This run uses the ASAP7 PDK with modified .lib files. The gates' delay, capacitance and power values were changed, so the results differ from those of the original ASAP7. The other PDK files (.lef, .gds, wire RC) are unchanged.

--- config.mk ---
export PLATFORM = asap7
export DESIGN_NAME = dropbox_fifo
export DESIGN_NICKNAME = d
export VERILOG_FILES = /design/src/rtl/dropbox_fifo.sv
export SDC_FILE = /design/constraint.sdc
export NUM_CORES = 1
export LEC_CHECK = 0
export BUFFER_PORTS_ARGS = -buffer_cell BUFx4_ASAP7_75t_R
export CAP_MARGIN = 30
export CORE_MARGIN = 2
export CORE_UTILIZATION = 65
export CORNER = TC
export CTS_CLUSTER_DIAMETER = 10
export DETAILED_ROUTE_END_ITERATION = 6
export GPL_ROUTABILITY_DRIVEN = 1
export MAX_ROUTING_LAYER = M5
export PLACE_DENSITY = 0.9
export SLEW_MARGIN = 20
export SYNTH_ARGS = -nofsm -noshare
export SYNTH_HDL_FRONTEND = slang
export SYNTH_SLANG_ARGS = --single-unit
export TC_NLDM_LIB_FILES = /design/modified/asap7sc7p5t_AO_RVT_TT_nldm_211120.lib /design/modified/asap7sc7p5t_INVBUF_RVT_TT_nldm_220122.lib /design/modified/asap7sc7p5t_OA_RVT_TT_nldm_211120.lib /design/modified/asap7sc7p5t_SIMPLE_RVT_TT_nldm_211120.lib /design/modified/asap7sc7p5t_SEQ_RVT_TT_nldm_220123.lib
--- constraint.sdc ---
# times in ps, capacitances in fF
create_clock -name clk -period 1150 [get_ports clk]
set_input_delay 230 -clock clk [delete_from_list [all_inputs] [get_ports clk]]
set_output_delay 230 -clock clk [all_outputs]
set_load 10 [all_outputs]
--- src/rtl/dropbox_fifo.sv ---
// dropbox_fifo: bidirectional mailbox between two independent 8-bit buses.
// Index 0 of every per-side array is side 1, index 1 is side 2. FIFO f is
// written by side f and read (and flushed) by the opposite side.
module dropbox_fifo #(
  parameter logic [7:0] DEVADDR1 = 8'h28,
  parameter logic [7:0] DEVADDR2 = 8'h28,
  parameter int         DEPTH    = 16
) (
  input  logic       clk,
  input  logic       reset,
  input  logic [7:0] OUTBUS_ADDR1,
  input  logic [7:0] OUTBUS_ADDR2,
  input  logic [7:0] OUTBUS_DATA1,
  input  logic [7:0] OUTBUS_DATA2,
  input  logic       OUTBUS_WE1,
  input  logic       OUTBUS_WE2,
  input  logic [7:0] INBUS_ADDR1,
  input  logic [7:0] INBUS_ADDR2,
  output logic [7:0] INBUS_DATA1,
  output logic [7:0] INBUS_DATA2,
  input  logic       INBUS_RE1,
  input  logic       INBUS_RE2
);

  localparam int AW = $clog2(DEPTH);
  localparam int CW = AW + 1;

  // RX count as shown in STATUS bits 7:4, clipped at 15
  function automatic logic [3:0] sat_count(input logic [CW-1:0] c);
    if (int'(c) >= 15) return 4'hF;
    return 4'(c);
  endfunction

  // Bus signals gathered into side-indexed arrays
  logic [1:0][7:0] out_addr;
  logic [1:0][7:0] out_data;
  logic [1:0][7:0] in_addr;
  logic [1:0][7:0] in_data;
  logic [1:0]      we;
  logic [1:0]      re;

  assign out_addr    = {OUTBUS_ADDR2, OUTBUS_ADDR1};
  assign out_data    = {OUTBUS_DATA2, OUTBUS_DATA1};
  assign in_addr     = {INBUS_ADDR2, INBUS_ADDR1};
  assign we          = {OUTBUS_WE2, OUTBUS_WE1};
  assign re          = {INBUS_RE2, INBUS_RE1};
  assign INBUS_DATA1 = in_data[0];
  assign INBUS_DATA2 = in_data[1];

  // Per-side decoded bus requests
  logic [1:0] push_req;   // side writes DATA
  logic [1:0] stat_wr;    // side writes STATUS
  logic [1:0] pop_req;    // side reads DATA
  logic [1:0] stat_rd;    // side reads STATUS
  logic [1:0] flush_req;  // side flushes its RX FIFO

  // Per-FIFO state exported from the generate blocks
  logic [1:0]          fifo_full;
  logic [1:0]          fifo_empty;
  logic [1:0]          fifo_ovf;   // push into FIFO f dropped (charged to side f)
  logic [1:0]          fifo_unf;   // pop of empty FIFO f (charged to the reader)
  logic [1:0][7:0]     head_data;
  logic [1:0][CW-1:0]  fifo_count;

  genvar gi;
  generate
    for (gi = 0; gi < 2; gi++) begin : g_side
      localparam logic [7:0] BASE = (gi == 0) ? DEVADDR1 : DEVADDR2;
      localparam logic [7:0] STAT = BASE + 8'd1;
      localparam int         PEER = 1 - gi;

      // ---------------- address decode for side gi ----------------
      assign push_req[gi]  = we[gi] && (out_addr[gi] == BASE);
      assign stat_wr[gi]   = we[gi] && (out_addr[gi] == STAT);
      assign pop_req[gi]   = re[gi] && (in_addr[gi] == BASE);
      assign stat_rd[gi]   = re[gi] && (in_addr[gi] == STAT);
      assign flush_req[gi] = stat_wr[gi] && out_data[gi][7];

      // ---------------- FIFO gi: written by side gi ----------------
      logic [7:0]    mem_reg [DEPTH];
      logic [AW-1:0] wr_ptr_reg;
      logic [AW-1:0] rd_ptr_reg;
      logic [CW-1:0] count_reg;
      logic          flush;
      logic          pop;
      logic          do_push;
      logic          do_pop;

      assign flush          = flush_req[PEER];
      assign pop            = pop_req[PEER];
      assign fifo_full[gi]  = (count_reg == CW'(DEPTH));
      assign fifo_empty[gi] = (count_reg == '0);

      // A pop frees the slot the push fills, so a full FIFO still accepts
      // a push when popped in the same cycle. A flush cancels both.
      assign do_push      = push_req[gi] && !flush && (!fifo_full[gi] || pop);
      assign do_pop       = pop && !flush && !fifo_empty[gi];
      assign fifo_ovf[gi] = push_req[gi] && !flush && fifo_full[gi] && !pop;
      assign fifo_unf[gi] = pop && fifo_empty[gi];

      // Storage write; contents are never cleared, only the pointers are
      always_ff @(posedge clk) begin
        if (!reset && do_push) begin
          mem_reg[wr_ptr_reg] <= out_data[gi];
        end
      end

      // Pointer and occupancy update; flush discards everything queued
      always_ff @(posedge clk) begin
        if (reset) begin
          wr_ptr_reg <= '0;
          rd_ptr_reg <= '0;
          count_reg  <= '0;
        end else if (flush) begin
          rd_ptr_reg <= wr_ptr_reg;
          count_reg  <= '0;
        end else begin
          if (do_push) wr_ptr_reg <= wr_ptr_reg + AW'(1);
          if (do_pop)  rd_ptr_reg <= rd_ptr_reg + AW'(1);
          count_reg <= count_reg + CW'(do_push) - CW'(do_pop);
        end
      end

      // Head is read asynchronously so a DATA read returns it in the same cycle
      assign head_data[gi]  = mem_reg[rd_ptr_reg];
      assign fifo_count[gi] = count_reg;

      // ---------------- sticky flags of side gi ----------------
      logic ovf_reg;
      logic unf_reg;

      // A new error event outranks a same-cycle write-1-to-clear
      always_ff @(posedge clk) begin
        if (reset) begin
          ovf_reg <= 1'b0;
          unf_reg <= 1'b0;
        end else begin
          if (fifo_ovf[gi])
            ovf_reg <= 1'b1;
          else if (stat_wr[gi] && out_data[gi][2])
            ovf_reg <= 1'b0;
          if (fifo_unf[PEER])
            unf_reg <= 1'b1;
          else if (stat_wr[gi] && out_data[gi][3])
            unf_reg <= 1'b0;
        end
      end

      // ---------------- read-back for side gi ----------------
      logic [7:0] status;
      logic [7:0] rd_data;

      assign status = {sat_count(fifo_count[PEER]), unf_reg, ovf_reg,
                       fifo_full[gi], ~fifo_empty[PEER]};

      // Read mux; zero when idle so the bus can be OR-combined
      always_comb begin
        rd_data = 8'h00;
        if (pop_req[gi])
          rd_data = fifo_empty[PEER] ? 8'h00 : head_data[PEER];
        else if (stat_rd[gi])
          rd_data = status;
      end

      assign in_data[gi] = rd_data;
    end
  endgenerate

endmodule

--- asap7_excerpts/config.mk ---
# Some lines of asap7/config.mk
# The design's config.mk overrides what is set with ?=.
export DONT_USE_CELLS          = *x1p*_ASAP7* *xp*_ASAP7*
export DONT_USE_CELLS          += SDF* ICG*
export PLACE_DENSITY ?= 0.60
export MIN_ROUTING_LAYER       ?= M2
export MIN_CLK_ROUTING_LAYER   ?= M4
export MAX_ROUTING_LAYER       ?= M7
--- asap7_excerpts/tech.lef ---
# Some lines of asap7/lef/asap7_tech_1x_201209.lef
LAYER M1
  TYPE ROUTING ;
  DIRECTION VERTICAL ;
  PITCH 0.036 ;
  WIDTH 0.018 ;
END M1
LAYER M2
  TYPE ROUTING ;
  DIRECTION HORIZONTAL ;
  WIDTH 0.018 ;
  PITCH 0.045 0.036 ;
END M2
LAYER M3
  TYPE ROUTING ;
  DIRECTION VERTICAL ;
  PITCH 0.036 ;
  WIDTH 0.018 ;
END M3
LAYER M4
  TYPE ROUTING ;
  DIRECTION HORIZONTAL ;
  PITCH 0.048 ;
  WIDTH 0.024 ;
END M4
LAYER M5
  TYPE ROUTING ;
  DIRECTION VERTICAL ;
  PITCH 0.048 ;
  WIDTH 0.024 ;
END M5
LAYER M6
  TYPE ROUTING ;
  DIRECTION HORIZONTAL ;
  PITCH 0.064 ;
  WIDTH 0.032 ;
END M6
LAYER M7
  TYPE ROUTING ;
  DIRECTION VERTICAL ;
  PITCH 0.064 ;
  WIDTH 0.032 ;
  TYPE ROUTING ;
  DIRECTION VERTICAL ;
END M7
# Some lines of asap7/lef/asap7sc7p5t_28_R_1x_220121a.lef
SITE asap7sc7p5t
  CLASS CORE ;
  SIZE 0.054 BY 0.270 ;
END asap7sc7p5t
--- asap7_excerpts/setRC.tcl ---
# Some lines of asap7/setRC.tcl
# Resistance in kohm and capacitance in fF, per um of wire. Final timing uses extracted values instead.
set_layer_rc -layer M2 -resistance 4.62311E-02 -capacitance 1.84542E-01
set_layer_rc -layer M3 -resistance 3.63251E-02 -capacitance 1.53955E-01
set_layer_rc -layer M4 -resistance 2.03083E-02 -capacitance 1.89434E-01
set_layer_rc -layer M5 -resistance 1.93005E-02 -capacitance 1.71593E-01
set_layer_rc -layer M6 -resistance 1.18619E-02 -capacitance 1.76146E-01
set_layer_rc -layer M7 -resistance 1.25311E-02 -capacitance 1.47030E-01
set_wire_rc -signal -resistance 3.23151E-02 -capacitance 1.73323E-01
set_wire_rc -clock -resistance 5.13971E-02 -capacitance 1.44549E-01
--- asap7_excerpts/modified/cells.lib ---
/* modified .lib: these are not the original PDK's values */
/* An excerpt, not the whole library; the values are the modified ones that the flow read. Cells:
   for some kinds of gate, the type with the most total area after synthesis (run 1). It also covers
   part of the worst setup path after synthesis (run 1). Delay tables are given for some arcs of
   that path, cut to the rows and columns near its slews and loads. Of an arc's conditions, only
   those that set its delay on the path are kept. Further tables are examples, with their first few
   index points only. All files have the units and conditions of the first. Other cells, attributes
   and tables are omitted. */
/* /design/modified/asap7sc7p5t_AO_RVT_TT_nldm_211120.lib (modified) */
library (asap7sc7p5t_AO_RVT_TT_nldm_211120) {
  delay_model : table_lookup;
  capacitive_load_unit (1,ff);
  leakage_power_unit : "1pW";
  time_unit : "1ps";
  voltage_unit : "1V";
  nom_voltage : 0.7;
  lu_table_template (delay_template_7x7_x1) {
    variable_1 : input_net_transition;
    variable_2 : total_output_net_capacitance;
  }
  cell (AO21x1_ASAP7_75t_R) {
    area : 0.08748;
    leakage_power () {
      value : 163.8;
    }
    pin (Y) {
      direction : output;
      function : "(A1 * A2) + (B)";
    }
    pin (A1) {
      direction : input;
      capacitance : 0.522663;
      rise_capacitance : 0.522663;
      fall_capacitance : 0.51463;
    }
    pin (A2) {
      direction : input;
      capacitance : 0.535819;
      rise_capacitance : 0.535819;
      fall_capacitance : 0.535433;
    }
    pin (B) {
      direction : input;
      capacitance : 0.536493;
      rise_capacitance : 0.530639;
      fall_capacitance : 0.536493;
    }
  }
  cell (AO32x1_ASAP7_75t_R) {
    area : 0.11664;
    pin (Y) {
      direction : output;
      function : "(A1 * A2 * A3) + (B1 * B2)";
      timing () {
        related_pin : "A1";
        timing_sense : positive_unate;
        timing_type : combinational;
        when : "(A2 * A3 * B1 * !B2)";
        cell_rise (delay_template_7x7_x1) {
          index_1 ("40, 80");
          index_2 ("0.72, 1.44");
          values ( \
            "26.1169, 29.2519", \
            "31.7334, 34.8862" \
          );
        }
      }
    }
    pin (A1) {
      direction : input;
      capacitance : 0.472255;
      rise_capacitance : 0.4686;
      fall_capacitance : 0.472255;
    }
    pin (A2) {
      direction : input;
      capacitance : 0.39186;
      rise_capacitance : 0.39186;
      fall_capacitance : 0.388391;
    }
    pin (A3) {
      direction : input;
      capacitance : 0.437407;
      rise_capacitance : 0.437407;
      fall_capacitance : 0.433388;
    }
    pin (B1) {
      direction : input;
      capacitance : 0.416468;
      rise_capacitance : 0.416468;
      fall_capacitance : 0.416455;
    }
    pin (B2) {
      direction : input;
      capacitance : 0.377065;
      rise_capacitance : 0.377065;
      fall_capacitance : 0.371746;
    }
  }
}
/* /design/modified/asap7sc7p5t_INVBUF_RVT_TT_nldm_220122.lib (modified) */
library (asap7sc7p5t_INVBUF_RVT_TT_nldm_211120) {
  lu_table_template (delay_template_7x7_x1) {
    variable_1 : input_net_transition;
    variable_2 : total_output_net_capacitance;
  }
  cell (BUFx2_ASAP7_75t_R) {
    area : 0.0729;
    leakage_power () {
      value : 290.587;
    }
    pin (Y) {
      direction : output;
      function : "A";
      timing () {
        related_pin : "A";
        timing_sense : positive_unate;
        timing_type : combinational;
        cell_rise (delay_template_7x7_x1) {
          index_1 ("10, 20");
          index_2 ("5.76, 11.52");
          values ( \
            "28.6647, 40.2873", \
            "31.8505, 43.4703" \
          );
        }
      }
    }
    pin (A) {
      direction : input;
      capacitance : 0.774705;
      rise_capacitance : 0.774705;
      fall_capacitance : 0.774633;
    }
  }
  cell (INVx1_ASAP7_75t_R) {
    area : 0.04374;
    leakage_power () {
      value : 120.735;
    }
    pin (Y) {
      direction : output;
      function : "!A";
      timing () {
        related_pin : "A";
        timing_sense : negative_unate;
        timing_type : combinational;
        cell_rise (delay_template_7x7_x1) {
          index_1 ("5, 10, 20");
          index_2 ("0.72, 1.44");
          values ( \
            "3.868, 5.5111", \
            "4.87164, 6.5049", \
            "6.49219, 8.55042" \
          );
        }
      }
    }
    pin (A) {
      direction : input;
      capacitance : 0.756312;
      rise_capacitance : 0.756312;
      fall_capacitance : 0.755969;
    }
  }
}
/* /design/modified/asap7sc7p5t_OA_RVT_TT_nldm_211120.lib (modified) */
library (asap7sc7p5t_OA_RVT_TT_nldm_211120) {
  lu_table_template (delay_template_7x7_x1) {
    variable_1 : input_net_transition;
    variable_2 : total_output_net_capacitance;
  }
  power_lut_template (power_template_7x7_x1) {
    variable_1 : input_transition_time;
    variable_2 : total_output_net_capacitance;
  }
  cell (OA21x2_ASAP7_75t_R) {
    area : 0.10206;
    leakage_power () {
      value : 359.2;
    }
    pin (Y) {
      direction : output;
      function : "(A1 * B) + (A2 * B)";
      timing () {
        related_pin : "A1";
        timing_sense : positive_unate;
        timing_type : combinational;
        cell_rise (delay_template_7x7_x1) {
          index_1 ("5, 10, 20");
          index_2 ("1.44, 2.88, 5.76");
          values ( \
            "12.8313, 15.0747, 18.9686", \
            "13.7565, 15.9984, 19.8875", \
            "15.7702, 17.9781, 21.874" \
          );
        }
      }
      internal_power () {
        related_pin : "B";
        when : "(!A1 * A2)";
        rise_power (power_template_7x7_x1) {
          index_1 ("5, 10");
          index_2 ("1.44, 2.88, 5.76");
          values ( \
            "0.217973, 0.228506, 0.239193", \
            "0.213326, 0.223542, 0.234502" \
          );
        }
      }
    }
    pin (A1) {
      direction : input;
      capacitance : 0.704449;
      rise_capacitance : 0.694874;
      fall_capacitance : 0.704449;
    }
    pin (A2) {
      direction : input;
      capacitance : 0.742812;
      rise_capacitance : 0.741583;
      fall_capacitance : 0.742812;
    }
    pin (B) {
      direction : input;
      capacitance : 0.727271;
      rise_capacitance : 0.727271;
      fall_capacitance : 0.717691;
    }
  }
}
/* /design/modified/asap7sc7p5t_SIMPLE_RVT_TT_nldm_211120.lib (modified) */
library (asap7sc7p5t_SIMPLE_RVT_TT_nldm_211120) {
  lu_table_template (delay_template_7x7_x1) {
    variable_1 : input_net_transition;
    variable_2 : total_output_net_capacitance;
  }
  power_lut_template (power_template_7x7_x1) {
    variable_1 : input_transition_time;
    variable_2 : total_output_net_capacitance;
  }
  cell (AND2x2_ASAP7_75t_R) {
    area : 0.08748;
    leakage_power () {
      value : 178.245;
    }
    pin (Y) {
      direction : output;
      function : "(A * B)";
      timing () {
        related_pin : "A";
        timing_sense : positive_unate;
        timing_type : combinational;
        cell_rise (delay_template_7x7_x1) {
          index_1 ("5, 10");
          index_2 ("1.44, 2.88, 5.76");
          values ( \
            "14.1276, 16.7327, 21.2588", \
            "15.0082, 17.6054, 22.149" \
          );
        }
      }
    }
    pin (A) {
      direction : input;
      capacitance : 0.497826;
      rise_capacitance : 0.497826;
      fall_capacitance : 0.484206;
    }
    pin (B) {
      direction : input;
      capacitance : 0.542112;
      rise_capacitance : 0.541806;
      fall_capacitance : 0.542112;
    }
  }
  cell (FAx1_ASAP7_75t_R) {
    area : 0.20412;
    leakage_power () {
      value : 331.015;
    }
    pin (CON) {
      direction : output;
      function : "(!A * !B) + (!A * !CI) + (!B * !CI)";
      timing () {
        related_pin : "A";
        timing_sense : negative_unate;
        timing_type : combinational;
        cell_rise (delay_template_7x7_x1) {
          index_1 ("5, 10, 20");
          index_2 ("0.72, 1.44");
          values ( \
            "13.6005, 17.5902", \
            "14.7334, 18.7611", \
            "16.7605, 20.7832" \
          );
        }
      }
    }
    pin (SN) {
      direction : output;
      function : "(A * B * !CI) + (A * !B * CI) + (!A * B * CI) + (!A * !B * !CI)";
    }
    pin (A) {
      direction : input;
      capacitance : 1.91831;
      rise_capacitance : 1.91445;
      fall_capacitance : 1.91831;
    }
    pin (B) {
      direction : input;
      capacitance : 2.09655;
      rise_capacitance : 2.09565;
      fall_capacitance : 2.09655;
    }
    pin (CI) {
      direction : input;
      capacitance : 1.56918;
      rise_capacitance : 1.56692;
      fall_capacitance : 1.56918;
    }
  }
  cell (NAND2x1_ASAP7_75t_R) {
    area : 0.08748;
    leakage_power () {
      value : 119.519;
    }
    pin (Y) {
      direction : output;
      function : "(!A) + (!B)";
      timing () {
        related_pin : "A";
        timing_sense : negative_unate;
        timing_type : combinational;
        cell_rise (delay_template_7x7_x1) {
          index_1 ("5, 10");
          index_2 ("0.72, 1.44");
          values ( \
            "10.1696, 13.0745", \
            "11.8506, 14.8509" \
          );
        }
      }
      internal_power () {
        related_pin : "B";
        rise_power (power_template_7x7_x1) {
          index_1 ("5, 10, 20");
          index_2 ("0.72, 1.44");
          values ( \
            "0.207468, 0.215721", \
            "0.199306, 0.205772", \
            "0.191231, 0.196151" \
          );
        }
      }
    }
    pin (A) {
      direction : input;
      capacitance : 1.44567;
      rise_capacitance : 1.44567;
      fall_capacitance : 1.3928;
    }
    pin (B) {
      direction : input;
      capacitance : 1.44588;
      rise_capacitance : 1.44371;
      fall_capacitance : 1.44588;
    }
  }
  cell (NOR2x1_ASAP7_75t_R) {
    area : 0.08748;
    leakage_power () {
      value : 126.377;
    }
    pin (Y) {
      direction : output;
      function : "(!A * !B)";
      timing () {
        related_pin : "A";
        timing_sense : negative_unate;
        timing_type : combinational;
        cell_rise (delay_template_7x7_x1) {
          index_1 ("20, 40");
          index_2 ("5.76, 11.52");
          values ( \
            "27.2873, 45.4753", \
            "31.6747, 49.9056" \
          );
        }
      }
    }
    pin (A) {
      direction : input;
      capacitance : 1.29175;
      rise_capacitance : 1.24323;
      fall_capacitance : 1.29175;
    }
    pin (B) {
      direction : input;
      capacitance : 1.31216;
      rise_capacitance : 1.31216;
      fall_capacitance : 1.30898;
    }
  }
  cell (OR3x1_ASAP7_75t_R) {
    area : 0.08748;
    leakage_power () {
      value : 115.58;
    }
    pin (Y) {
      direction : output;
      function : "(A) + (B) + (C)";
    }
    pin (A) {
      direction : input;
      capacitance : 0.816282;
      rise_capacitance : 0.816282;
      fall_capacitance : 0.813389;
    }
    pin (B) {
      direction : input;
      capacitance : 0.763226;
      rise_capacitance : 0.747605;
      fall_capacitance : 0.763226;
    }
    pin (C) {
      direction : input;
      capacitance : 0.76362;
      rise_capacitance : 0.746543;
      fall_capacitance : 0.76362;
    }
  }
  cell (OR4x1_ASAP7_75t_R) {
    area : 0.10206;
    pin (Y) {
      direction : output;
      function : "(A) + (B) + (C) + (D)";
      timing () {
        related_pin : "D";
        timing_sense : positive_unate;
        timing_type : combinational;
        cell_fall (delay_template_7x7_x1) {
          index_1 ("5, 10");
          index_2 ("0.72, 1.44");
          values ( \
            "33.3733, 37.0778", \
            "34.293, 37.9859" \
          );
        }
      }
    }
    pin (A) {
      direction : input;
      capacitance : 0.822721;
      rise_capacitance : 0.822721;
      fall_capacitance : 0.817647;
    }
    pin (B) {
      direction : input;
      capacitance : 0.76156;
      rise_capacitance : 0.746682;
      fall_capacitance : 0.76156;
    }
    pin (C) {
      direction : input;
      capacitance : 0.755932;
      rise_capacitance : 0.7411;
      fall_capacitance : 0.755932;
    }
    pin (D) {
      direction : input;
      capacitance : 0.78278;
      rise_capacitance : 0.765613;
      fall_capacitance : 0.78278;
    }
  }
  cell (OR5x2_ASAP7_75t_R) {
    area : 0.13122;
    pin (Y) {
      direction : output;
      function : "(A) + (B) + (C) + (D) + (E)";
      timing () {
        related_pin : "D";
        timing_sense : positive_unate;
        timing_type : combinational;
        cell_fall (delay_template_7x7_x1) {
          index_1 ("10, 20");
          index_2 ("1.44, 2.88, 5.76, 11.52");
          values ( \
            "51.067, 55.7948, 63.189, 74.9812", \
            "52.9164, 57.6597, 65.0232, 76.8221" \
          );
        }
      }
    }
    pin (A) {
      direction : input;
      capacitance : 0.713605;
      rise_capacitance : 0.713605;
      fall_capacitance : 0.710646;
    }
    pin (B) {
      direction : input;
      capacitance : 0.64788;
      rise_capacitance : 0.63189;
      fall_capacitance : 0.64788;
    }
    pin (C) {
      direction : input;
      capacitance : 0.645335;
      rise_capacitance : 0.629063;
      fall_capacitance : 0.645335;
    }
    pin (D) {
      direction : input;
      capacitance : 0.64743;
      rise_capacitance : 0.630051;
      fall_capacitance : 0.64743;
    }
    pin (E) {
      direction : input;
      capacitance : 0.698546;
      rise_capacitance : 0.67993;
      fall_capacitance : 0.698546;
    }
  }
  cell (XNOR2x2_ASAP7_75t_R) {
    area : 0.16038;
    leakage_power () {
      value : 274.383;
    }
    pin (Y) {
      direction : output;
      function : "(A * B) + (!A * !B)";
      timing () {
        related_pin : "A";
        timing_sense : positive_unate;
        timing_type : combinational;
        when : "B";
        cell_rise (delay_template_7x7_x1) {
          index_1 ("5, 10, 20");
          index_2 ("1.44, 2.88, 5.76");
          values ( \
            "14.5237, 16.9748, 21.184", \
            "15.2894, 17.7402, 21.9503", \
            "16.7805, 19.2231, 23.4176" \
          );
        }
      }
    }
    pin (A) {
      direction : input;
      capacitance : 1.34226;
      rise_capacitance : 1.33638;
      fall_capacitance : 1.34226;
    }
    pin (B) {
      direction : input;
      capacitance : 1.29768;
      rise_capacitance : 1.29768;
      fall_capacitance : 1.15336;
    }
  }
}
/* /design/modified/asap7sc7p5t_SEQ_RVT_TT_nldm_220123.lib (modified) */
library (asap7sc7p5t_SEQ_RVT_TT_nldm_220123) {
  lu_table_template (delay_template_7x7) {
    variable_1 : input_net_transition;
    variable_2 : total_output_net_capacitance;
  }
  power_lut_template (passive_power_template_7x1) {
    variable_1 : input_transition_time;
  }
  cell (DFFHQNx1_ASAP7_75t_R) {
    area : 0.2916;
    leakage_power () {
      value : 528.395;
    }
    pin (QN) {
      direction : output;
      function : "IQN";
      timing () {
        related_pin : "CLK";
        timing_sense : non_unate;
        timing_type : rising_edge;
        cell_rise (delay_template_7x7) {
          index_1 ("5, 10");
          index_2 ("0.72, 1.44");
          values ( \
            "45.9479, 50.7233", \
            "47.6391, 52.4199" \
          );
        }
      }
    }
    pin (CLK) {
      direction : input;
      capacitance : 0.612409;
      rise_capacitance : 0.612062;
      fall_capacitance : 0.612409;
      internal_power () {
        when : "(!D * !QN)";
        fall_power (passive_power_template_7x1) {
          index_1 ("5, 10, 20");
          values ( \
            "0.84354, 0.838495, 0.829824" \
          );
        }
      }
    }
    pin (D) {
      direction : input;
      capacitance : 0.72088;
      rise_capacitance : 0.72088;
      fall_capacitance : 0.716861;
    }
    ff (IQN,IQNN) {
      clocked_on : "CLK";
      next_state : "!D";
    }
  }
}
(results with the modified .lib)
[The excerpt's cells in the synthesized netlist (run 1)]
Cells by type
  DFFHQNx1: count 294, total area 85.730 um^2
  NAND2x1: count 332, total area 29.043 um^2
  OA21x2: count 268, total area 27.352 um^2
  AO21x1: count 89, total area 7.786 um^2
  BUFx2: count 89, total area 6.488 um^2
  OR3x1: count 70, total area 6.124 um^2
  AND2x2: count 66, total area 5.774 um^2
  INVx1: count 97, total area 4.243 um^2
  OR4x1: count 33, total area 3.368 um^2
  XNOR2x2: count 17, total area 2.726 um^2
  AO32x1: count 12, total area 1.400 um^2
  NOR2x1: count 15, total area 1.312 um^2
  FAx1: count 2, total area 0.408 um^2
  OR5x2: count 1, total area 0.131 um^2
  types not in the excerpt (19): count 307, total area 38.200 um^2
  all cells: count 1692, total area 220.085 um^2

[Cell delays on the worst setup path before layout (run 1)]
Ideal clock, no wire load.
Launch
  path kind: in2out
  arrival at the input port: 230.0 ps
Arc by arc
  OR4x1: timing arc D->Y, transitions fall->fall, input slew 0.0 ps, fanout 2, load capacitance 1.40 fF, cell delay 36.0 ps
  OR5x2: timing arc D->Y, transitions fall->fall, input slew 17.3 ps, fanout 6, load capacitance 5.69 fF, cell delay 64.3 ps
  NOR2x1: timing arc A->Y, transitions fall->rise, input slew 32.6 ps, fanout 10, load capacitance 7.76 fF, cell delay 36.4 ps
  AO32x1: timing arc A1->Y, transitions rise->rise, input slew 57.8 ps, fanout 1, load capacitance 0.77 fF, cell delay 28.9 ps
  BUFx2: timing arc A->Y, transitions rise->rise, input slew 11.9 ps, fanout 1, load capacitance 10.00 fF, cell delay 37.8 ps
End of the path
  arrival time: 433.4 ps
  data required time: 920.0 ps
  slack: 486.6 ps

(results with the modified .lib)
==> results of run 1 <==
cells by family (layout without fill, tap and decap cells):
family / count (synthesis) / count (layout) / synth area share
compound gates: 503 / 503 / 0.243
xor+xnor: 19 / 19 / 0.0138
fa+ha+maj: 2 / 2 / 0.00185
buf+inv: 257 / 225 / 0.0978
flops: 294 / 294 / 0.390
simple gates: 617 / 617 / 0.254
where the power goes:
group,switching [mW],internal (mW)
registers,0.000654,0.443
logic,0.0102,0.00722
clock network,0.128,0.114
metrics by stage:
stage          cells  setup WS (ps)  utilization  hold WS (ps)
6_report        1794            384        0.671          60.6
4_1_cts         1794            389        0.671          60.8
3_5_place_dp    1741            442        0.648          60.4
2_1_floorplan   1692            487            -          58.8
5_1_grt         1794            373        0.671          61.6
3_3_place_gp    1739            448        0.647          60.6
worst max-delay path: stages, from the launching register on:
cell and delay [ps]:
DFFHQNx3_ASAP7_75t_R 125, BUFx3_ASAP7_75t_R 96, NAND2x1_ASAP7_75t_R 21, OA211x2_ASAP7_75t_R 28
OR3x1_ASAP7_75t_R 26, AND3x1_ASAP7_75t_R 16, OA21x2_ASAP7_75t_R 15, AO21x1_ASAP7_75t_R 18
BUFx4_ASAP7_75t_R 36
synthesized netlist by cell type:
library cell	n
NAND2x1_ASAP7_75t_R	332
DFFHQNx1_ASAP7_75t_R	294
OA21x2_ASAP7_75t_R	268
INVx1_ASAP7_75t_R	97
AO21x1_ASAP7_75t_R	89
BUFx2_ASAP7_75t_R	89
OA211x2_ASAP7_75t_R	71
OR3x1_ASAP7_75t_R	70
AND2x2_ASAP7_75t_R	66
OR4x1_ASAP7_75t_R	33
AND3x1_ASAP7_75t_R	32
AOI21x1_ASAP7_75t_R	31
BUFx6f_ASAP7_75t_R	30
OR5x1_ASAP7_75t_R	29
OR2x2_ASAP7_75t_R	28
BUFx3_ASAP7_75t_R	24
AOI211x1_ASAP7_75t_R	17
XNOR2x2_ASAP7_75t_R	17
BUFx12f_ASAP7_75t_R	16
NOR2x1_ASAP7_75t_R	15
AO32x1_ASAP7_75t_R	12
OAI21x1_ASAP7_75t_R	10
NAND3x1_ASAP7_75t_R	4
AND4x1_ASAP7_75t_R	3
AO221x1_ASAP7_75t_R	3
AND2x4_ASAP7_75t_R	2
AO31x2_ASAP7_75t_R	2
FAx1_ASAP7_75t_R	2
XOR2x2_ASAP7_75t_R	2
AND5x1_ASAP7_75t_R	1
BUFx4f_ASAP7_75t_R	1
NOR3x1_ASAP7_75t_R	1
OR5x2_ASAP7_75t_R	1
final timing paths:
check	end	from	cells past startpoint
worst max-delay path	INBUS_DATA1[2]	flip-flop	8
worst min-delay path	g_side[0].mem_reg[10][1]$_DFFE_PP_	g_side[0].mem_reg[10][1]$_DFFE_PP_	2
worst max register to register	g_side[1].count_reg[4]$_SDFF_PP0_	g_side[1].count_reg[1]$_SDFF_PP0_	11
worst min register to register	g_side[0].mem_reg[10][1]$_DFFE_PP_	g_side[0].mem_reg[10][1]$_DFFE_PP_	2
layer usage:
layer  GRT usage  part of all wire  vias to the layer above
M6             -                 0                        0
M7             -                 0                        -
M4        0.0239              0.12                      117
M3         0.203              0.50                      877
M1             -                 -                     5623
M5        0.0215             0.031                        0
M2         0.223              0.36                     7871
final cells by class:
class                           count  area, um^2  share of cell area
Clock buffer                       40        6.84              0.0308
Clock inverter                     13       0.846             0.00381
Inverter                           97        4.24              0.0191
Multi-Input combinational cell   1141         113               0.508
Sequential cell                   294        85.8               0.386
Tap cell                          134        3.91              0.0176
Timing Repair Buffer               75        7.74              0.0348
layout by cell type (no fill, tap or decap), types with 10 or more instances in the layout:
| master | synthesis | layout |
|---|---|---|
| AO32x1_ASAP7_75t_R | 12 | 12 |
| OR3x1_ASAP7_75t_R | 70 | 70 |
| AND3x1_ASAP7_75t_R | 32 | 32 |
| AND2x2_ASAP7_75t_R | 66 | 66 |
| AOI211x1_ASAP7_75t_R | 17 | 17 |
| AO21x1_ASAP7_75t_R | 89 | 89 |
| XNOR2x2_ASAP7_75t_R | 17 | 17 |
| NOR2x1_ASAP7_75t_R | 15 | 15 |
| INVx1_ASAP7_75t_R | 97 | 109 |
| AOI21x1_ASAP7_75t_R | 31 | 31 |
| OAI21x1_ASAP7_75t_R | 10 | 10 |
| BUFx4_ASAP7_75t_R | 0 | 72 |
| OR4x1_ASAP7_75t_R | 33 | 33 |
| OR5x1_ASAP7_75t_R | 29 | 29 |
| DFFHQNx1_ASAP7_75t_R | 294 | 291 |
| BUFx8_ASAP7_75t_R | 0 | 35 |
| OA21x2_ASAP7_75t_R | 268 | 268 |
| NAND2x1_ASAP7_75t_R | 332 | 332 |
| OA211x2_ASAP7_75t_R | 71 | 71 |
| OR2x2_ASAP7_75t_R | 28 | 28 |
==> flow_summary.yaml, run 1 <==
clock_tree:
  cts_made_buffers: 29
  cts_tree: "done"
  cts_buffer_depth: 3
  clk_root_buffer_cell: "BUFx4_ASAP7_75t_R"
  cts-resized-gates: 0
  number_of_post_cts_setup_repair_buffers: 0
  number_of_hold_buffers_added_after_cts: 0
  cts.clk_slew.worst_paths_ps: 20
  clkSinkCount: 294
  depth_of_the_cts_h_tree: 1
  clkLatencyLatePin_ps: 116
cells_and_area:
  count_of_inserted_antenna_diode_cells: 0
  finalNetCount: 1694
  final.fill_count: 1573
  fraction_of_layout_cells_with_a_size_suffix_above_1: 0.347
  area_growth_pct: 0.961
  design_area_um2: 222
  largest_reg_flops: 256
global_routing:
  gr_usage_total: 0.127
  grt_overflow_total: 0
  grt_pass1_vias: 12900
  grt_first_pass_wirelength_um: 6620
  maximum_number_of_pins_on_one_net_before_global_route_repair: 49
timing:
  largest_clock_skew_in_the_final_design_ps: 12.2
  final_setup_vio_count: 0
  min_period_over_period: 0.666
  timing_hold_violations_final: 0
  worst-slew-pin-transition_ps: 229
  max_freq_mhz: 1310
  rsz0062_at_grt: "no"
  maxSlewHeadroom: 0.284
  finalSetupTns_ps: 0
  post-route-min-period_ps: 766
  timing_max_transition_violations_final: 0
run:
  max-cap-violations: 0
pwr:
  power_density_nw_per_um2: 3170
  vdd_ir_drop_max_mv: 1.01
  total_power_draw_uw: 704
  p_leak_nw: 441
floorplan:
  dieArea_um2: 502
  floorplan.rows: 67
  core_area_um2: 331
  die_height_um: 22.4
  floorplan.io_pins: 70
  floorplan.initialDensity: 0.665
  die_x_um: 22.4
placement:
  port-buffer-count: 69
  postPlaceCellArea_um2: 215
  globalplace.congestion: 0.632
  dp.final_hpwl_um: 2790
synth:
  netlist_top_cells_area: "DFFHQNx1_ASAP7_75t_R 39%, NAND2x1_ASAP7_75t_R 13%, OA21x2_ASAP7_75t_R 12%"
  syn_inst: 1692
  synthesis.nets: 1748
  netlist.top_cell.by_area: "DFFHQNx1_ASAP7_75t_R"
  mappedNetlistArea_um2: 220
  ffs_latches_synth: 294
  post_synth_cell_types: 33
  yosys_warnings: 1
  synthDominantCellAreaShare: 0.390
  synth_sequential_area_ratio: 0.390
  synth_area_per_cell_um2: 0.130
critical_path:
  crit_path_start_kind: "flip-flop"
  criticalPathCategory: "reg2out"
  timing.critical_path.fanout_max: 48
  worstPathRequired_ps: 920
  crit_arrival_ps: 536
  timing.critical_path.to_type: "output port"
  r2r_slack_ps: 760
detailed_routing:
  drt-initial-drc-count: 367
  routed-wl-m4_um: 489
  drt-total-wl_um: 4240
  dr.pass1.iters: 4
  via_count: 14500
  wire_per_inst_um: 2.36
  antenna_left: 0
  route.m3.wl_um: 2100
  routed_via_density: 8.08
  drt_drc_violations_left: 0
  m2_length_um: 1520
status:
  status: "complete, no violations"
worst_hold_path:
  timing.hold.worst.class: "reg2reg"
Power figures use the tool's default switching activity.
==> run 2, diff against run 1 <==
--- a/config.mk
+++ b/config.mk
@@ -5,16 +5,17 @@
 export SDC_FILE = /design/constraint.sdc
 export NUM_CORES = 1
 export LEC_CHECK = 0
+export ABC_AREA = 1
 export BUFFER_PORTS_ARGS = -buffer_cell BUFx4_ASAP7_75t_R
 export CAP_MARGIN = 30
 export CORE_MARGIN = 2
-export CORE_UTILIZATION = 65
+export CORE_UTILIZATION = 56
 export CORNER = TC
 export CTS_CLUSTER_DIAMETER = 10
 export DETAILED_ROUTE_END_ITERATION = 6
 export GPL_ROUTABILITY_DRIVEN = 1
 export MAX_ROUTING_LAYER = M5
-export PLACE_DENSITY = 0.9
+export PLACE_DENSITY = 0.83
 export SLEW_MARGIN = 20
 export SYNTH_ARGS = -nofsm -noshare
 export SYNTH_HDL_FRONTEND = slang
==> constraint.sdc (replaced) <==
# times in ps, capacitances in fF
create_clock -name clk -period 642 [get_ports clk]
set_input_delay 128.4 -clock clk [delete_from_list [all_inputs] [get_ports clk]]
set_output_delay 128.4 -clock clk [all_outputs]
set_load 10 [all_outputs]
(results with the modified .lib)
==> run 2 against run 1 <==
Largest cell class unchanged. Sequential power grew 79%. Die area increased by 9.7%. Clock-buffer cell count grew 1. Global-route usage is 0.13 points higher. Critical endpoint is now INBUS_DATA2[0]. Clock skew up 1.4 ps. Wire length is 10% higher. Via count grew 5.1%. Area after synthesis down 3.6%.
==> flow_summary.yaml, run 2 <==
status:
  status: "complete, no violations"
synth:
  mappedNetlistArea_um2: 212
  synth_sequential_area_ratio: 0.404
  asyncSetResetFlopFracSynth: 0
  netlist.top_cell.by_area: "DFFHQNx1_ASAP7_75t_R"
  postSynth.topFlopCell: "DFFHQNx1_ASAP7_75t_R"
  synthDominantCellAreaShare: 0.404
  synth_common_cells: "560 x AO21x1_ASAP7_75t_R, 294 x DFFHQNx1_ASAP7_75t_R, 216 x OAI21x1_ASAP7_75t_R"
  yosys_warnings: 1
  netlist_top_cells_area: "DFFHQNx1_ASAP7_75t_R 40%, AO21x1_ASAP7_75t_R 23%, OAI21x1_ASAP7_75t_R 12%"
  synth.most_common_cell: "AO21x1_ASAP7_75t_R"
  ffs_latches_synth: 294
  syn_inst: 1674
  synthesis.nets: 1730
  post_synth_cell_types: 34
  synth_area_per_cell_um2: 0.127
placement:
  dp.final_hpwl_um: 3200
  globalplace.congestion: 0.637
  port-buffer-count: 69
clock_tree:
  cts-resized-gates: 0
  depth_of_the_cts_h_tree: 1
  clk_root_buffer_cell: "BUFx4_ASAP7_75t_R"
  clkLatencyLatePin_ps: 120
  cts.clk_slew.worst_paths_ps: 21
  clkSinkCount: 294
  number_of_post_cts_setup_repair_buffers: 0
  cts_made_buffers: 29
  cts_buffer_depth: 3
  cts_tree: "done"
  number_of_hold_buffers_added_after_cts: 0
cells_and_area:
  final.fill_count: 1868
  mostFrequentLayoutCells: "560 x AO21x1_ASAP7_75t_R, 293 x DFFHQNx1_ASAP7_75t_R, 216 x OAI21x1_ASAP7_75t_R, 132 x INVx1_ASAP7_75t_R, 102 x NOR2x1_ASAP7_75t_R"
  final_common_cell: "AO21x1_ASAP7_75t_R"
  fraction_of_layout_cells_with_a_size_suffix_above_1: 0.159
  area_growth_pct: 4.58
  largest_reg_flops: 256
  count_of_inserted_antenna_diode_cells: 0
  finalNetCount: 1729
timing:
  min_period_over_period: 0.922
  final_setup_vio_count: 0
  finalSetupTns_ps: 0
  timing_max_transition_violations_final: 0
  timing_hold_violations_final: 0
  rsz0062_at_grt: "no"
  maxSlewHeadroom: 0.367
  worst-slew-pin-transition_ps: 202
  largest_clock_skew_in_the_final_design_ps: 13.5
  max_freq_mhz: 1690
  post-route-min-period_ps: 592
floorplan:
  die_height_um: 23.5
  dieArea_um2: 551
  floorplan.io_pins: 70
  floorplan.rows: 71
  core_area_um2: 372
  floorplan.initialDensity: 0.571
  die_x_um: 23.5
detailed_routing:
  drt-initial-drc-count: 475
  dr.pass1.iters: 4
  antenna_left: 0
  wire_per_inst_um: 2.54
  drt_drc_violations_left: 0
  routed_via_density: 8.28
  drt-total-wl_um: 4680
  via_count: 15200
pwr:
  power_density_nw_per_um2: 5820
  swShare: 0.206
  clkPwrFrac: 0.352
  p_seq_frac: 0.616
  total_power_draw_mw: 1.29
  combPwrFrac: 0.032
  p_leak_nw: 410
  vdd_ir_drop_max_mv: 1.98
  internal_power_mw: 1.02
  power.switching_uw: 266
critical_path:
  crit_path_start_kind: "flip-flop"
  crit_arrival_ps: 464
  timing.critical_path.to_type: "output port"
  criticalPathCategory: "reg2out"
  worstPathRequired_ps: 514
  timing.critical_path.fanout_max: 33
run:
  max-cap-violations: 0
global_routing:
  grt_overflow_total: 0
  grt_pass1_vias: 13300
  gr_usage_total: 0.128
  grt_first_pass_wirelength_um: 7200
  maximum_number_of_pins_on_one_net_before_global_route_repair: 65
worst_hold_path:
  timing.hold.worst.class: "in2reg"
-- run 2: cell count changes in the layout (fill, tap and decap cells not counted), sizes merged, moves of 38 or more --
cell	previous run	this run
NAND2	332	8
OA21	268	14
OA211	71	3
AND3	32	70
NOR2	15	103
OAI21	10	216
AO21	89	573
OR3	70	11
INV	109	147
-- run 2: stage by stage --
stage	area, um^2	worst slack [ps]	utilization	hold slack [ps]	instances
after CTS	222	62.6	0.597	38.2	1838
after detailed placement	214	193	0.576	55.7	1784
final	222	49.9	0.597	41.3	1838
after global routing	222	37.1	0.597	35.0	1838
after global placement	213	196	0.574	55.3	1780
after floorplan	212	230	-	54.3	1674
-- run 2: worst paths after layout --
check / startpoint / to / slack [ps] / cells past startpoint
setup / recovery: flip-flop / INBUS_DATA2[0] / 50 / 10
hold reg to reg: g_side[1].mem_reg[15][0]$_DFFE_PP_ / g_side[1].mem_reg[15][0]$_DFFE_PP_ / 56 / 2
setup reg to reg: g_side[1].count_reg[1]$_SDFF_PP0_ / g_side[1].mem_reg[6][2]$_DFFE_PP_ / 271 / 10
hold / removal: OUTBUS_DATA1[0] / g_side[0].mem_reg[2][0]$_DFFE_PP_ / 41 / 2
-- run 2: kinds of logic after synthesis --
kind of cell    share of synthesized area
compound gates                      0.387
flops                               0.404
simple gates                        0.120
buf+inv                            0.0772
xor+xnor                          0.00983
fa+ha+maj                         0.00192
-- run 2: routing by layer --
metal  track usage  up-vias  wire length (um)
M6               -        0                 0
M3           0.179     1160              2060
M7               -        -                 0
M1               -     5771                 -
M2           0.255     8221              1800
M5          0.0176        0               102
M4          0.0296       73               710
-- run 2: cell type report --
class	instances	area (um^2)	area share
clock inverter	13	0.773	0.00348
tap	142	4.14	0.0187
clock buffer	41	7.10	0.0320
sequential	294	85.7	0.386
timing repair buffer	77	8.03	0.0362
multi-input combinational	1137	110	0.496
inverter	134	6.04	0.0272
-- run 2: worst max-delay path, cell delays in order, from the launching register on --
cell,delay [ps]
DFFHQNx1_ASAP7_75t_R,54
BUFx3_ASAP7_75t_R,47
INVx1_ASAP7_75t_R,56
AO21x1_ASAP7_75t_R,30
AO21x1_ASAP7_75t_R,18
OA211x2_ASAP7_75t_R,21
OR3x1_ASAP7_75t_R,25
AND2x2_ASAP7_75t_R,16
AO21x1_ASAP7_75t_R,17
INVx1_ASAP7_75t_R,5
BUFx4_ASAP7_75t_R,33
-- run 2: power groups by stage --
stage / clock network, mW / registers, mW / logic [mW]
detailed placement: 0 / 0.827 / 0.0406
CTS: 0.454 / 0.795 / 0.0406
floorplan: 0 / 0.827 / 0.0258
global route: 0.472 / 0.794 / 0.0423
global placement: 0 / 0.827 / 0.0402
finish: 0.455 / 0.795 / 0.0410
==> run 3, diff against run 2 <==
--- a/config.mk
+++ b/config.mk
@@ -15,7 +15,7 @@
 export DETAILED_ROUTE_END_ITERATION = 6
 export GPL_ROUTABILITY_DRIVEN = 1
 export MAX_ROUTING_LAYER = M5
-export PLACE_DENSITY = 0.83
+export PLACE_DENSITY = 0.81
 export SLEW_MARGIN = 20
 export SYNTH_ARGS = -nofsm -noshare
 export SYNTH_HDL_FRONTEND = slang
(results with the modified .lib)
==> run 3 against run 2 <==
Register-to-register slack better by 9 ps. Die area stayed put. Combinational power hardly changed. Design area is 0.47% lower. Total power is 3.1% lower. Via count is 1.3% lower. Critical path depth stayed put. Global-route usage is 0.13 points lower. Critical path type unchanged. Critical endpoint unchanged.
==> flow_summary.yaml, run 3 (synthesis gave the netlist of run 2 again) <==
clock_tree:
  number_of_post_cts_setup_repair_buffers: 0
  cts_tree: "done"
  cts_made_buffers: 29
  cts.clk_slew.worst_paths_ps: 21
  cts-resized-gates: 0
  clk_root_buffer_cell: "BUFx4_ASAP7_75t_R"
  depth_of_the_cts_h_tree: 1
  number_of_hold_buffers_added_after_cts: 0
  clkLatencyLatePin_ps: 115
  clkSinkCount: 294
  cts_buffer_depth: 3
floorplan:
  floorplan.initialDensity: 0.571
  die_height_um: 23.5
  die_x_um: 23.5
  dieArea_um2: 551
  floorplan.io_pins: 70
  core_area_um2: 372
  floorplan.rows: 71
detailed_routing:
  antenna_left: 0
  dr.pass1.iters: 4
  via_count: 15000
  drt_drc_violations_left: 0
  drt-total-wl_um: 4620
  wire_per_inst_um: 2.52
  drt-initial-drc-count: 358
  routed_via_density: 8.21
worst_hold_path:
  timing.hold.worst.class: "in2reg"
  holdCritStartpoint: "OUTBUS_DATA1[4]"
cells_and_area:
  finalNetCount: 1729
  area_growth_pct: 4.10
  largest_reg_flops: 256
  fraction_of_layout_cells_with_a_size_suffix_above_1: 0.155
  count_of_inserted_antenna_diode_cells: 0
  mostFrequentLayoutCells: "560 x AO21x1_ASAP7_75t_R, 293 x DFFHQNx1_ASAP7_75t_R, 216 x OAI21x1_ASAP7_75t_R, 132 x INVx1_ASAP7_75t_R, 102 x NOR2x1_ASAP7_75t_R"
  final_common_cell: "AO21x1_ASAP7_75t_R"
  final.fill_count: 1881
timing:
  finalSetupTns_ps: 0
  min_period_over_period: 0.910
  timing_max_transition_violations_final: 0
  largest_clock_skew_in_the_final_design_ps: 10.1
  post-route-min-period_ps: 584
  maxSlewHeadroom: 0.370
  timing_hold_violations_final: 0
  worst-slew-pin-transition_ps: 202
  max_freq_mhz: 1710
  rsz0062_at_grt: "no"
  final_setup_vio_count: 0
critical_path:
  critical_path_buf_inv_count: 4
  worstPathRequired_ps: 514
  regToRegEndpoint: "g_side[1].mem_reg[6][0]$_DFFE_PP_"
  timing.critical_path.slowest_cell_delay_ps: 56
  timing.critical_path.to_type: "output port"
  worst_setup_path_endpoint: "INBUS_DATA2[0]"
  critical_path.top_delay_family: "buffers and inverters"
  worst_r2r_path_depth: 10
  cp_slowest_cell: "INVx1_ASAP7_75t_R"
  timing.critical_path.fanout_max: 33
  crit_path_start_kind: "flip-flop"
  r2r_slack_ps: 280
  timing.critical_path.mode_cell: "AO21x1_ASAP7_75t_R"
  path_depth: 10
  timing.critical_path.cells: "BUFx3 > INVx1 > AO21x1 > AO21x1 > OA211x2 > OR3x1 > AND2x2 > AO21x1 > INVx1 > BUFx4"
  crit_arrival_ps: 456
  reg2reg_from: "g_side[1].count_reg[1]$_SDFF_PP0_"
  criticalPathCategory: "reg2out"
pwr:
  power_density_nw_per_um2: 5660
  p_leak_nw: 407
  vdd_ir_drop_max_mv: 2.08
  total_power_draw_mw: 1.25
run:
  max-cap-violations: 0
placement:
  port-buffer-count: 69
  dp.final_hpwl_um: 3180
  globalplace.congestion: 0.629
global_routing:
  grt_overflow_total: 0
  grt_first_pass_wirelength_um: 7150
  maximum_number_of_pins_on_one_net_before_global_route_repair: 65
  gr_usage_total: 0.127
  grt_pass1_vias: 13200
status:
  status: "complete, no violations"
run 3: layer usage:
metal	vias up	routed length [um]	GRT usage	share of wire
M1	5764	-	-	-
M2	8094	1820	0.250	0.39
M3	1081	2050	0.178	0.44
M4	91	637	0.0309	0.14
M5	0	119	0.0177	0.026
M6	0	0	-	0
M7	-	0	-	0
run 3: worst min path at each step:
stage	to	depth (start not counted)
after floorplan	g_side[1].mem_reg[11][0]$_DFFE_PP_	2
after global placement	g_side[1].mem_reg[2][0]$_DFFE_PP_	2
after detailed placement	g_side[1].mem_reg[15][0]$_DFFE_PP_	2
after CTS	g_side[0].mem_reg[3][4]$_DFFE_PP_	2
after global routing	g_side[0].mem_reg[11][4]$_DFFE_PP_	2
final	g_side[0].mem_reg[2][4]$_DFFE_PP_	2
run 3: worst reg2reg max path: cells and delay by family, from the launching register on:
family / cells / stage delay (ps)
flip-flops: 1 / 79
AND/OR/NAND/NOR: 6 / 219
buffers and inverters: 2 / 27
AO/OA/AOI/OAI: 2 / 20
run 3: power by group:
group,internal [mW],switching [mW],total [mW]
sequential,0.794,0.000851,0.795
combinational,0.0149,0.0256,0.0408
clock,0.189,0.225,0.414
total,0.998,0.252,1.25
run 3: metrics by stage:
stage / hold WS, ps / cells / instance area [um^2] / util / setup WS [ps]
final: 46.2 / 1831 / 221 / 0.594 / 57.7
after CTS: 42.1 / 1831 / 221 / 0.594 / 69.5
after global placement: 55.3 / 1780 / 213 / 0.574 / 193
after floorplan: 54.3 / 1674 / 212 / - / 230
after global routing: 39.0 / 1831 / 221 / 0.594 / 48.3
after detailed placement: 55.8 / 1784 / 214 / 0.576 / 195
run 3: area by class of cell:
cell class	count	area, um^2	share of cell area
well taps	142	4.14	0.0187
clock buffers	37	6.31	0.0286
inverters	134	6.04	0.0273
repair buffers	77	8.09	0.0366
multi-input cells	1137	110	0.498
clock inverters	10	0.467	0.00211
flip-flops and latches	294	85.7	0.388
